File: src/rtl/seg_scan_ctrl.sv
// Seven-segment digit scanner: guard/show timing per digit, frame-synchronous double buffering.
// Optional leading-zero blanking is enabled by defining SEG_SCAN_LZB_EN.
module seg_scan_ctrl #(
  parameter int unsigned DIGITS = 4,
  parameter int unsigned DIV    = 1000,
  parameter int unsigned GUARD  = 2
) (
  input  logic                  clk_i,
  input  logic                  rst_ni,
  input  logic [4*DIGITS-1:0]   value_i,
  input  logic                  load_i,
  output logic [3:0]            char_o,
  output logic [DIGITS-1:0]     an_n_o,
  output logic                  frame_start_o
);

  localparam int unsigned IW = (DIGITS > 1) ? $clog2(DIGITS) : 1;
  localparam logic [15:0] DIV_LAST   = 16'(DIV - 1);
  localparam logic [15:0] GUARD_LAST = (GUARD > 0) ? 16'(GUARD - 1) : 16'd0;
  localparam logic [IW-1:0] IDX_LAST = IW'(DIGITS - 1);

  typedef enum logic {GUARD_ST, SHOW_ST} state_e;
  localparam state_e RESET_ST = (GUARD == 0) ? SHOW_ST : GUARD_ST;

  state_e              state_q, state_d;
  logic [IW-1:0]       idx_q, idx_d;
  logic [15:0]         cnt_q, cnt_d;
  logic [4*DIGITS-1:0] shadow_q, shadow_d;
  logic [4*DIGITS-1:0] staged_q, staged_d;
  logic                pending_q, pending_d;
  logic [3:0]          char_q, char_d;
  logic [DIGITS-1:0]   an_n_q, an_n_d;
  logic                fs_q, fs_d;
  logic                wrap;
  logic [DIGITS-1:0]   blank;

  // Outputs are computed from next-state values so they change on the same edge as the FSM.
  always_comb begin
    state_d   = state_q;
    idx_d     = idx_q;
    cnt_d     = cnt_q;
    shadow_d  = shadow_q;
    staged_d  = staged_q;
    pending_d = pending_q;
    wrap      = 1'b0;

    case (state_q)
      GUARD_ST: begin
        if (cnt_q == GUARD_LAST) begin
          state_d = SHOW_ST;
          cnt_d   = 16'd0;
        end else begin
          cnt_d = cnt_q + 16'd1;
        end
      end
      default: begin
        if (cnt_q == DIV_LAST) begin
          cnt_d   = 16'd0;
          state_d = (GUARD == 0) ? SHOW_ST : GUARD_ST;
          if (idx_q == IDX_LAST) begin
            idx_d = '0;
            wrap  = 1'b1;
          end else begin
            idx_d = idx_q + IW'(1);
          end
        end else begin
          cnt_d = cnt_q + 16'd1;
        end
      end
    endcase

    if (load_i) begin
      staged_d  = value_i;
      pending_d = 1'b1;
    end

    // A load arriving on the wrap edge bypasses the stage so the newest value is shown.
    if (wrap) begin
      if (load_i) begin
        shadow_d  = value_i;
        pending_d = 1'b0;
      end else if (pending_q) begin
        shadow_d  = staged_q;
        pending_d = 1'b0;
      end
    end

    blank = '0;
`ifdef SEG_SCAN_LZB_EN
    begin
      logic allZero;
      allZero = 1'b1;
      for (int i = DIGITS - 1; i >= 1; i--) begin
        allZero  = allZero & (shadow_d[4*i +: 4] == 4'd0);
        blank[i] = allZero;
      end
    end
`endif

    char_d = shadow_d[{idx_d, 2'b00} +: 4];
    an_n_d = '1;
    if (state_d == SHOW_ST && !blank[idx_d]) begin
      an_n_d[idx_d] = 1'b0;
    end
    fs_d = wrap;
  end

  always_ff @(posedge clk_i or negedge rst_ni) begin
    if (!rst_ni) begin
      state_q   <= RESET_ST;
      idx_q     <= '0;
      cnt_q     <= 16'd0;
      shadow_q  <= '0;
      staged_q  <= '0;
      pending_q <= 1'b0;
      char_q    <= 4'd0;
      an_n_q    <= '1;
      fs_q      <= 1'b0;
    end else begin
      state_q   <= state_d;
      idx_q     <= idx_d;
      cnt_q     <= cnt_d;
      shadow_q  <= shadow_d;
      staged_q  <= staged_d;
      pending_q <= pending_d;
      char_q    <= char_d;
      an_n_q    <= an_n_d;
      fs_q      <= fs_d;
    end
  end

  assign char_o        = char_q;
  assign an_n_o        = an_n_q;
  assign frame_start_o = fs_q;

endmodule

File: config.mk
export PLATFORM = asap7
export DESIGN_NAME = seg_scan_ctrl
export DESIGN_NICKNAME = d
export VERILOG_FILES = /design/src/rtl/seg_scan_ctrl.sv
export SDC_FILE = /design/constraint.sdc
export NUM_CORES = 1
export LEC_CHECK = 0
export ABC_CLOCK_PERIOD_IN_PS = 390
export BUFFER_PORTS_ARGS = -buffer_cell BUFx2_ASAP7_75t_R
export CELL_PAD_IN_SITES_DETAIL_PLACEMENT = 1
export CELL_PAD_IN_SITES_GLOBAL_PLACEMENT = 2
export CORE_AREA = 1.2 1.2 12.7 12.9
export CORNER = TC
export CTS_BUF_LIST = BUFx8_ASAP7_75t_R
export DETAILED_ROUTE_END_ITERATION = 8
export DIE_AREA = 0 0 13.9 14.1
export PLACE_DENSITY = 0.68
export SYNTH_ARGS = -nofsm -noshare
export SYNTH_HDL_FRONTEND = slang
export SYNTH_SLANG_ARGS = --single-unit
File: constraint.sdc
# times in ps, capacitances in fF
create_clock -name clk_i -period 390 [get_ports clk_i]
set_clock_uncertainty 15 [all_clocks]
set_input_delay 39 -clock clk_i [delete_from_list [all_inputs] [get_ports clk_i]]
set_output_delay 39 -clock clk_i [all_outputs]
set_load 3 [all_outputs]
==> After elaboration in Yosys (flattened, before gate mapping) <==
Cells that the tools add are included.
{ "word_totals": {"register_bits": 61, "inputBits": 19, "out_inout_bits": 9} }
{ "classes": {"add_sub_neg": 2, "n_lt_le_gt_ge": 2, "eq_ne": 3, "shift": 1, "mux": 24, "n_bitwise": 1, "n_reduce_logical": 3} }
{ "op_table": {"columns": ["operator", "count"], "rows": [
  ["$mux W16", 6],
  ["$add A16 B1 Y16 const B", 1],
  ["$eq A16 B1 Y1 const B", 1],
  ["$eq A16 B10 Y1 const B", 1],
  ["$shiftx A16 B5 Y4", 1],
  ["$mux W1", 12],
  ["$mux W2", 3],
  ["$mux W4", 1],
  ["$not A4 Y4", 1],
  ["$lt A2 B3 Y1 const B", 1],
  ["$add A2 B1 Y2 const B", 1],
  ["$bmux W1 S2", 1],
  ["$demux W1 S2", 1],
  ["$eq A2 B2 Y1 const B", 1],
  ["$ge A2 B1 Y1 const B", 1],
  ["$logic_and A1 B1 Y1", 2],
  ["$logic_not A1 Y1", 1]
]} }

==> Longest topological paths before layout <==
Gate-level depths: netlist of the first run.
{ "depth": {"ltp_word": 10, "mapped_depth": 9, "ltp_nobuf": 7} }

==> Worst setup path after synthesis of the first run <==
OpenSTA, ideal clock, no wires.
{ "synth_path": {"path_type": "flip-flop to flip-flop", "startpoint": "register cnt_q[0]", "endpoint": "register char_q[2] (netlist: char_o[2])", "arrival_ps": 369.3, "required_ps": 366.5, "path_slack_ps": -2.8, "path_stages_with_launch": 10, "period_less_slack_ps": 392.8, "path_cell_list": "DFFASRHQNx1 > OR3x1 > OR5x1 > BUFx3 > OR4x2 > NAND2x2 > INVx4 > BUFx12f > OR4x1 > OA211x2"} }
{ "synth_between": {"elab_cells_between_ends": 7} }
{ "synth_lines": {"columns": ["item", "line_no", "rtl"], "rows": [
  ["start: declaration", "27", "logic [15:0] cnt_q, cnt_d;"],
  ["start signal: assignment", "122", "cnt_q <= cnt_d;"],
  ["$eq A16 B10 Y1", "57", "if (cnt_q == DIV_LAST) begin"],
  ["$mux W2", "57", null],
  ["$mux W2", "47", "case (state_q)"],
  ["named net idx_d[0]", "26", "logic [IW-1:0] idx_q, idx_d;"],
  ["$shiftx A16 B5 Y4", "100", "char_d = shadow_d[{idx_d, 2'b00} +: 4];"],
  ["named net char_d[2]", "31", "logic [3:0] char_q, char_d;"],
  ["end signal: assignment", "126", "char_q <= char_d;"],
  ["end: declaration", "31", null]
]} }
The timed path passes the listed nets, and every way through them passes these cells.
A chain may end at the register's enable or synchronous reset.

==> Final worst setup path of the first run <==
{ "layout_path": {"startpoint": "register cnt_q[2]", "endpoint": "register char_q[1] (netlist: char_o[1])"} }
{ "layout_between": {"elab_chain_len": 5, "elab_cells_between_ends": 7} }
{ "layout_lines": {"columns": ["item", "line_no", "rtl"], "rows": [
  ["$eq A16 B10 Y1 *", "57", null],
  ["$mux W1", "57", null],
  ["$mux W1", "47", null],
  ["$mux W16", "78", "if (wrap) begin"],
  ["$shiftx A16 B5 Y4 *", "100", null],
  ["named net char_d[1]", "31", null]
]} }
The timed path passes the listed nets; every way through them passes the cells marked *.

==> flow_metrics.py, run 1 <==
metrics = {
    "synth": {
        "synth_cell_type_count": 33,
        "synth.avg_cell_area_um2": 0.152,
        "synth_seq_area_share_pct": 51.2,
        "yosys_warnings": 1,
        "syn-cell-area_um2": 45.1,
        "ys_ff_latch": 61,
        "syn_inst": 297,
        "yosysTopAreaCellShare_pct": 51.2,
        "synth.area.top_cells": "DFFASRHQNx1 (51%), NAND2x1 (6.2%), OAI21x1 (5.4%)",
        "synth_top_area_cell": "DFFASRHQNx1",
    },
    "final_layout": {
        "drive_gt1_share_pct": 32.3,
        "syn2layout_area_growth_pct": 23.9,
        "final_cell_count_no_fill": 505,
        "fin_nets": 435,
        "antenna_cells": 0,
        "final_cell_mix": "DFFASRHQNx1 (61), TIEHIx1 (61), BUFx2 (41)",
    },
    "critical_path": {
        "critical_path_class": "register to register",
        "cp_max_fo": 12,
        "critPathCaptureType": "register",
        "worstSetupStartpointType": "register",
        "reg2reg_slack_ps": 12,
        "arrival_ps": 410,
        "r2r-start": "cnt_q[2]$_DFF_PN0_",
        "reg2reg_depth": 7,
        "crit_required_ps": 422,
        "reg2reg_to": "char_o[1]$_DFF_PN0_",
    },
    "global_routing": {
        "grt_max_degree": 33,
        "first_global_vias": 2984,
        "grt_use_total_pct": 6.07,
        "grt-ovfl-total": 0,
        "grt_pass1_wl_um": 1480,
    },
    "status": {
        "status": "complete, no violations",
    },
    "drt": {
        "wl_per_cell_um": 1.80,
        "ant_nets": 0,
        "drt-total-wl_um": 907,
        "drt_first_pass_iters": 3,
        "vias": 3024,
        "drt-initial-drc-count": 63,
        "via_per_inst": 5.99,
        "drc": 0,
    },
    "pwr": {
        "peakVddDrop_mv": 2.25,
        "totalPowerFinal_uw": 340,
        "p_leak_uw": 0.0436,
        "cellPowerDensity_mw_per_mm2": 6070,
    },
    "timing": {
        "period_needed_ps": 378,
        "grt_setup_unrepaired": "no",
        "finalHoldViolations": 0,
        "tightestPinTransition_ps": 152,
        "setup_viol": 0,
        "drv_slew": 0,
        "fin_crit_sh_pct": 96.9,
        "max_slew_margin_pct": 52.5,
        "fmax_mhz": 2650,
    },
    "clock_network": {
        "cts_buffers": 9,
        "htreeDepth": 3,
        "tritoncts": "done",
        "clkTransAtPathRegs_ps": 15,
        "clk_latency_ps": 53,
        "cts_sinks": 61,
        "cts-root-buf": "BUFx8",
        "cts_resized": 0,
        "cts_buffer_depth": 2,
    },
    "flow_run": {
        "max_cap_violations": 0,
    },
    "die": {
        "ios": 28,
        "start_util_pct": 34.8,
        "die-area_um2": 196,
        "fp-row-count": 42,
        "chipHeight_um": 14.1,
        "core-area_um2": 130,
        "dieWidth_um": 13.9,
    },
    "worst_hold_path": {
        "hold_path_end": "staged_q[11]$_DFFE_PN0P_",
        "hold_start": "value_i[11]",
        "hp-class": "primary input to register",
        "hold_depth": 3,
    },
    "placement": {
        "port_buffers": 27,
        "gp_congestion": 0.515,
        "hpwlAfterDp_um": 671,
        "dp.cells": 474,
    },
}
-- where the power goes --
| part | total [uW] | switching, uW | internal [uW] |
|---|---|---|---|
| registers | 145 | 3.31 | 142 |
| clock network | 163 | 72.1 | 91.0 |
| logic | 31.5 | 18.4 | 13.1 |
-- synth_stat cells (all sizes together) --
library cell / count
XOR2: 5
OA211: 5
AND2: 19
AND5: 2
AO32: 3
AND3: 10
OR3: 12
XNOR2: 2
NOR3: 2
INV: 34
AO31: 1
OA21: 20
OR5: 4
AO21: 22
DFFASRHQN: 61
AND4: 5
TIEHI: 1
OAI22: 1
OR2: 7
BUF: 9
AOI22: 4
OR4: 6
NOR2: 7
NAND2: 33
NAND3: 1
OAI21: 21
-- cell families (layout without fill, tap and decap cells) --
family,count (synthesis),after routing,share of synthesized area (%)
buffers and inverters,43,107,5.30
other,1,61,0.0969
AO/OA/AOI/OAI,77,77,18.4
flip-flops,61,61,51.2
AND/OR/NAND/NOR,108,108,22.5
XOR/XNOR,7,7,2.49
-- repair_timing --
action | in CTS | in global routing
endpoints found under the hold margin | 38 | 0
hold buffers | 14 | 0
endpoints found under the setup margin | 0 | 2
setup buffers | 0 | 1
-- metrics by stage --
stage	cell area, um^2	setup slack [ps]	TNS, ps	util, %	hold WS (ps)
after floorplan	47.8	-2.35	-2.35	-	-2.67
after global placement	52.7	11.5	0	40.6	38.7
after detailed placement	52.7	6.67	0	40.6	39.3
after CTS	55.8	3.61	0	43.0	6.45
after global routing	55.9	3.42	0	43.1	6.44
final	55.9	12.0	0	43.1	7.61
-- state kept, by name, summed over array words and instances, names as in the netlist, 2 cells and up --
| name | cells |
|---|---|
| an_n_o | 4 |
| char_o | 4 |
| cnt_q | 16 |
| idx_q | 2 |
| shadow_q | 16 |
| staged_q | 16 |
-- layer usage --
layer	global-route usage (%)	share of wire [%]	wire length [um]	up-vias
M1	-	-	-	1186
M2	13.7	43	391	1723
M3	11.9	49	440	85
M4	1.39	4.4	40	28
M5	2.78	3.7	34	2
M6	0	0	0	0
M7	0	0	0	-
-- area by class of cell --
cell class | count | area, um^2
Sequential cell | 61 | 23.1
Timing Repair Buffer | 57 | 4.45
Inverter | 34 | 1.53
Clock inverter | 6 | 0.365
Clock buffer | 10 | 1.75
Multi-Input combinational cell | 192 | 19.6
Fill cell | 823 | 73.9
Tap cell | 84 | 2.45
Tie cell | 61 | 2.67
-- worst max path at each step --
| stage | startpoint | end | slack (ps) | cells past startpoint |
|---|---|---|---|---|
| floorplan | cnt_q[0]$_DFF_PN0_ | char_o[2]$_DFF_PN0_ | -2 | 9 |
| finish | cnt_q[2]$_DFF_PN0_ | char_o[1]$_DFF_PN0_ | 12 | 7 |
| global placement | cnt_q[2]$_DFF_PN0_ | char_o[1]$_DFF_PN0_ | 12 | 7 |
| CTS | cnt_q[2]$_DFF_PN0_ | char_o[1]$_DFF_PN0_ | 4 | 7 |
| detailed placement | cnt_q[2]$_DFF_PN0_ | char_o[3]$_DFF_PN0_ | 7 | 7 |
| global route | cnt_q[2]$_DFF_PN0_ | char_o[3]$_DFF_PN0_ | 3 | 7 |
-- worst max-delay path: stages, from the launching register on --
cell and delay, ps:
DFFASRHQNx1 68, OR3x1 41, OR5x1 59, OR4x2 60
NAND2x2 23, INVx4 20, OR4x2 46, OA211x2 36
(Power assumes the default switching activity.)
==> run 2, diff against run 1 <==
--- a/config.mk
+++ b/config.mk
@@ -6,7 +6,7 @@
 export NUM_CORES = 1
 export LEC_CHECK = 0
 export ABC_CLOCK_PERIOD_IN_PS = 390
-export BUFFER_PORTS_ARGS = -buffer_cell BUFx2_ASAP7_75t_R
+export BUFFER_PORTS_ARGS = -buffer_cell BUFx4_ASAP7_75t_R
 export CELL_PAD_IN_SITES_DETAIL_PLACEMENT = 1
 export CELL_PAD_IN_SITES_GLOBAL_PLACEMENT = 2
 export CORE_AREA = 1.2 1.2 12.7 12.9
==> run 2 against run 1 <==
Net effect: the flow now finishes with violations (hold timing); non-clock buffer count fell by 6; maximum frequency fell by 0.94%; first-iteration DRC count fell by 16%; sequential power barely moved; total power rose by 1.8%; critical path depth did not move; die area did not move; critical path type unchanged; largest cell class unchanged.
==> flow_metrics.py, run 2 (synthesis gave the netlist of run 1 again) <==
metrics = {
    "timing": {
        "drv_slew": 0,
        "fmax_mhz": 2620,
        "max_slew_margin_pct": 58.2,
        "finalHoldViolations": 3,
        "tightestPinTransition_ps": 134,
        "fin_hold_ws_ps": -0.945,
        "period_needed_ps": 382,
        "postLayoutSetupSlackWorst_ps": 8.41,
        "setup_viol": 0,
        "grt_setup_unrepaired": "no",
        "fin_crit_sh_pct": 97.8,
    },
    "global_routing": {
        "grt_max_degree": 42,
        "grt_pass1_wl_um": 1490,
        "grt-ovfl-total": 0,
        "grt_use_total_pct": 6.10,
        "first_global_vias": 2985,
    },
    "clock_network": {
        "clk_latency_ps": 53,
        "cts_buffers": 9,
        "tritoncts": "done",
        "cts-root-buf": "BUFx8",
        "clkTransAtPathRegs_ps": 14,
        "cts_sinks": 61,
        "htreeDepth": 3,
        "cts_buffer_depth": 2,
        "cts_resized": 0,
    },
    "final_layout": {
        "fin_nets": 429,
        "reg_top3": "cnt_q (16), shadow_q (16), staged_q (16)",
        "finalInstanceArea_um2": 56.3,
        "syn2layout_area_growth_pct": 24.8,
        "final_cell_mix": "DFFASRHQNx1 (61), TIEHIx1 (61), INVx1 (33)",
        "drive_gt1_share_pct": 31.6,
        "final_util_pct": 43.4,
        "antenna_cells": 0,
    },
    "pwr": {
        "swShare_pct": 26.7,
        "seqPwrFrac_pct": 41.9,
        "switchingPower_uw": 92.2,
        "peakVddDrop_mv": 1.88,
        "p_leak_uw": 0.0455,
        "clkPwrFrac_pct": 49.0,
        "cellPowerDensity_mw_per_mm2": 6140,
        "comb_power_share_pct": 9.2,
        "cellInternalPower_uw": 254,
    },
    "drt": {
        "ant_nets": 0,
        "drt-total-wl_um": 906,
        "drt-m2-wl_um": 384,
        "wl_per_cell_um": 1.82,
        "via_per_inst": 6.21,
        "wl_m4_um": 45,
        "drc": 0,
        "wl_m3_um": 444,
        "drt-initial-drc-count": 53,
        "drt_first_pass_iters": 3,
        "vias": 3095,
    },
    "critical_path": {
        "reg2reg_to": "char_o[3]$_DFF_PN0_",
        "crit_required_ps": 422,
        "cp_max_fo": 12,
        "r2r-start": "cnt_q[2]$_DFF_PN0_",
        "reg2reg_slack_ps": 8,
        "crit_buf_inv": 1,
        "path_delay_family": "simple AND/OR/NAND/NOR gates",
        "crit_chain": "OR3x1, OR5x1, OR4x2, NAND2x2, INVx4, OR4x2, OA211x2",
        "cp_slowest_cell": "DFFASRHQNx1",
        "reg2reg_depth": 7,
        "critPathCaptureType": "register",
        "crit_top_cell": "OR4x2",
        "worst_path_largest_cell_delay_ps": 72,
        "arrival_ps": 413,
        "worstSetupStartpointType": "register",
        "critical_path_class": "register to register",
    },
    "die": {
        "chipHeight_um": 14.1,
        "dieWidth_um": 13.9,
        "die-area_um2": 196,
        "ios": 28,
        "core-area_um2": 130,
        "fp-row-count": 42,
        "start_util_pct": 34.8,
    },
    "flow_run": {
        "max_cap_violations": 0,
    },
    "worst_hold_path": {
        "hp-class": "primary input to async pin",
    },
    "placement": {
        "port_buffers": 27,
        "hpwlAfterDp_um": 674,
        "place_ws_ps": 9.31,
        "gp_congestion": 0.526,
        "dpl_cell_area_um2": 53.5,
    },
    "status": {
        "violations": "hold timing",
        "status": "complete, but fails checks",
    },
}
-- run 2: cell types whose count changed in the layout (fill, tap and decap cells not counted) --
cell / change
BUFx2: -35
INVx2: +1
INVx1: -2
BUFx6f: -1
INVx4: +1
INVx3: -2
BUFx3: +3
BUFx4: +27
BUFx8: +1
-- run 2: final cells by class --
cell class | count | area [um^2]
inverters | 34 | 1.53
fillers | 824 | 73.5
tie cells | 61 | 2.67
multi-input cells | 192 | 19.6
repair buffers | 51 | 4.77
flip-flops and latches | 61 | 23.1
well taps | 84 | 2.45
clock inverters | 4 | 0.277
clock buffers | 11 | 1.92
-- run 2: worst max-delay path by stage --
| stage | start | endpoint | slack, ps | depth (start not counted) |
|---|---|---|---|---|
| after floorplan | cnt_q[0]$_DFF_PN0_ | char_o[2]$_DFF_PN0_ | -2 | 9 |
| after global placement | cnt_q[2]$_DFF_PN0_ | char_o[1]$_DFF_PN0_ | 16 | 7 |
| after detailed placement | cnt_q[2]$_DFF_PN0_ | char_o[3]$_DFF_PN0_ | 9 | 7 |
| after CTS | cnt_q[2]$_DFF_PN0_ | char_o[1]$_DFF_PN0_ | 7 | 7 |
| after global routing | cnt_q[2]$_DFF_PN0_ | char_o[1]$_DFF_PN0_ | 0.1 | 7 |
| final | cnt_q[2]$_DFF_PN0_ | char_o[3]$_DFF_PN0_ | 8 | 7 |
-- run 2: power groups by stage --
stage	combinational [uW]	sequential (uW)	clock (uW)
after floorplan	20.1	147	0
after global placement	30.7	148	0
after detailed placement	30.8	148	0
after CTS	31.9	145	173
after global routing	33.9	145	179
final	31.7	145	169
-- run 2: timing repair --
| action | CTS | global route |
|---|---|---|
| setup endpoints to repair | 0 | 2 |
| hold buffers | 6 | 0 |
| setup buffers | 0 | 2 |
| endpoints found under the hold margin | 41 | 0 |
-- run 2: worst reg2reg max path, stage delays in order (launching register included) --
cell         delay, ps
DFFASRHQNx1         72
OR3x1               42
OR5x1               59
OR4x2               60
NAND2x2             24
INVx4               20
OR4x2               48
OA211x2             36
-- run 2: per-layer routing --
| layer | part of all wire, % | GRT usage, % |
|---|---|---|
| M4 | 5.0 | 1.67 |
| M3 | 49 | 11.8 |
| M2 | 42 | 13.9 |
| M5 | 3.4 | 2.61 |
| M6 | 0 | 0 |
| M7 | 0 | 0 |
-- run 2: metrics by stage --
stage	instances	hold WS (ps)	setup TNS, ps	power [uW]
finish	498	-0.945	0	346
CTS	496	0.195	0	350
global route	498	0.743	0	358
floorplan	357	-2.67	-2.35	168
global placement	475	38.8	0	178
detailed placement	475	39.2	0	179
==> run 3, diff against run 2 <==
--- a/config.mk
+++ b/config.mk
@@ -9,12 +9,12 @@
 export BUFFER_PORTS_ARGS = -buffer_cell BUFx4_ASAP7_75t_R
 export CELL_PAD_IN_SITES_DETAIL_PLACEMENT = 1
 export CELL_PAD_IN_SITES_GLOBAL_PLACEMENT = 2
-export CORE_AREA = 1.2 1.2 12.7 12.9
+export CORE_AREA = 1.2 1.2 12.1 12.3
 export CORNER = TC
 export CTS_BUF_LIST = BUFx8_ASAP7_75t_R
 export DETAILED_ROUTE_END_ITERATION = 8
-export DIE_AREA = 0 0 13.9 14.1
-export PLACE_DENSITY = 0.68
+export DIE_AREA = 0 0 13.3 13.5
+export PLACE_DENSITY = 0.75
 export SYNTH_ARGS = -nofsm -noshare
 export SYNTH_HDL_FRONTEND = slang
 export SYNTH_SLANG_ARGS = --single-unit
==> run 3 against run 2 <==
Net effect: the run now ends clean; sequential share of layout area increased by 0.59 points; via count fell by 2.5%; clock power is 5% lower; core utilization grew 4.0 points; worst hold slack better by 1.5 ps; setup slack better by 4.9 ps; highest routed layer unchanged; final cell count fell by 2.0%; critical endpoint is now cnt_q[15]$_DFF_PN0_; flip-flop and latch count stayed put; final area down 1.4%; die area is 8.4% lower.
==> flow_metrics.py, run 3 (synthesis gave the netlist of run 1 again) <==
metrics = {
    "pwr": {
        "peakVddDrop_mv": 2.81,
        "clkPwrFrac_pct": 47.9,
        "totalPowerFinal_uw": 337,
        "switchingPower_uw": 97.7,
        "cellPowerDensity_mw_per_mm2": 6070,
        "comb_power_share_pct": 9.2,
        "swShare_pct": 29.0,
        "p_leak_uw": 0.0443,
        "seqPwrFrac_pct": 42.9,
        "cellInternalPower_uw": 239,
    },
    "timing": {
        "period_needed_ps": 377,
        "fin_crit_sh_pct": 96.6,
        "tightestPinTransition_ps": 154,
        "finalHoldViolations": 0,
        "tns_ps": 0,
        "max_slew_margin_pct": 52.0,
        "fmax_mhz": 2650,
        "setup_viol": 0,
        "grt_setup_unrepaired": "no",
        "postLayoutSetupSlackWorst_ps": 13.3,
        "drv_slew": 0,
    },
    "clock_network": {
        "clk_latency_ps": 53,
        "cts_buffers": 9,
        "cts_sinks": 61,
        "clkTransAtPathRegs_ps": 15,
        "htreeDepth": 3,
        "cts-root-buf": "BUFx8",
        "cts_setup_buffers": 0,
        "tritoncts": "done",
        "cts_buffer_depth": 2,
    },
    "placement": {
        "hpwlAfterDp_um": 656,
        "gp_congestion": 0.528,
        "dp.cells": 468,
        "place_ws_ps": 15.2,
        "port_buffers": 27,
    },
    "critical_path": {
        "crit_required_ps": 410,
        "reg2reg_depth": 7,
        "reg2reg_slack_ps": 13,
        "critical_path_class": "register to register",
        "arrival_ps": 397,
        "cp_max_fo": 6,
        "reg2reg_to": "cnt_q[15]$_DFF_PN0_",
        "critPathCaptureType": "register",
        "r2r-start": "cnt_q[0]$_DFF_PN0_",
        "worstSetupStartpointType": "register",
    },
    "worst_hold_path": {
        "hold_path_end": "staged_q[1]$_DFFE_PN0P_",
        "hp-class": "primary input to register",
        "hold_start": "value_i[1]",
        "hold_depth": 3,
    },
    "global_routing": {
        "grt_max_degree": 62,
        "first_global_vias": 2936,
        "grt_use_total_pct": 6.38,
        "grt-ovfl-total": 0,
        "grt_pass1_wl_um": 1460,
    },
    "drt": {
        "drt-initial-drc-count": 67,
        "wl_per_cell_um": 1.83,
        "ant_nets": 0,
        "vias": 3019,
        "drc": 0,
        "drt-total-wl_um": 895,
        "drt_first_pass_iters": 2,
        "via_per_inst": 6.19,
    },
    "final_layout": {
        "final_util_pct": 47.4,
        "fill_cells": 740,
        "fin_nets": 422,
        "final_cell_count_no_fill": 488,
        "final_cell_mix": "DFFASRHQNx1 (61), TIEHIx1 (61), INVx1 (34)",
        "syn2layout_area_growth_pct": 23.0,
        "antenna_cells": 0,
        "drive_gt1_share_pct": 30.6,
        "reg_top3": "cnt_q (16), shadow_q (16), staged_q (16)",
    },
    "flow_run": {
        "max_cap_violations": 0,
    },
    "die": {
        "start_util_pct": 38.5,
        "ios": 28,
        "die-area_um2": 180,
        "chipHeight_um": 13.5,
        "dieWidth_um": 13.3,
        "core-area_um2": 117,
        "fp-row-count": 40,
    },
    "status": {
        "status": "complete, no violations",
    },
}
==> run 3: changes by cell type in the layout (fill, tap and decap cells not counted) <==
| cell | delta |
|---|---|
| BUFx3 | -5 |
| OR3x1 | -1 |
| INVx5 | +1 |
| INVx2 | -1 |
| BUFx2 | -2 |
| OR3x2 | +1 |
| INVx1 | +1 |
| INVx3 | +2 |
| BUFx8 | -2 |
==> run 3: area by class of cell <==
cell class,count,area [um^2],share of cell area [%]
sequential,61,23.1,41.6
multi-input combinational,192,19.6,35.3
timing repair buffer,44,4.18,7.54
tie,61,2.67,4.81
tap,80,2.33,4.20
clock buffer,9,1.57,2.84
inverter,34,1.53,2.76
clock inverter,7,0.510,0.919
==> run 3: worst max path at each step <==
stage / from / to / slack [ps] / depth (start not counted)
finish: cnt_q[0]$_DFF_PN0_ / cnt_q[15]$_DFF_PN0_ / 13 / 7
floorplan: cnt_q[0]$_DFF_PN0_ / char_o[2]$_DFF_PN0_ / -2 / 9
global placement: cnt_q[0]$_DFF_PN0_ / cnt_q[15]$_DFF_PN0_ / 20 / 7
CTS: cnt_q[0]$_DFF_PN0_ / cnt_q[15]$_DFF_PN0_ / 11 / 7
global route: cnt_q[0]$_DFF_PN0_ / cnt_q[15]$_DFF_PN0_ / 2 / 7
detailed placement: cnt_q[0]$_DFF_PN0_ / cnt_q[15]$_DFF_PN0_ / 15 / 7
==> run 3: metal layers <==
metal / track usage (%) / wire length, um
M2: 14.6 / 381
M3: 12.7 / 441
M4: 1.86 / 44
M5: 2.15 / 27
M6: 0 / 0
M7: 0 / 0
==> run 3: repair_timing <==
action,CTS,global route
resized for setup,0,1
hold endpoints to repair,1,3
endpoints found under the setup margin,0,1
hold buffers,1,3
==> run 3: per-stage QoR <==
stage	hold slack, ps	cell area (um^2)
2_1_floorplan	-2.67	47.8
3_3_place_gp	38.7	53.1
3_5_place_dp	39.3	53.1
4_1_cts	0.195	55.3
5_1_grt	0.0806	55.5
6_report	0.567	55.5
==> run 3: power by group through the flow <==
stage                     Sequential (uW)  Combinational (uW)  Clock (uW)
after detailed placement              148                30.5           0
after floorplan                       147                20.1           0
after CTS                             145                30.7         164
after global routing                  145                33.2         170
after global placement                148                30.2           0
final                                 145                31.1         161
==> run 3: critical path, stage by stage (launching register included) <==
cell	delay [ps]
DFFASRHQNx1	63
BUFx3	30
OR5x1	54
OR4x1	44
OR2x2	31
OR3x2	44
OR4x1	42
XOR2x2	35
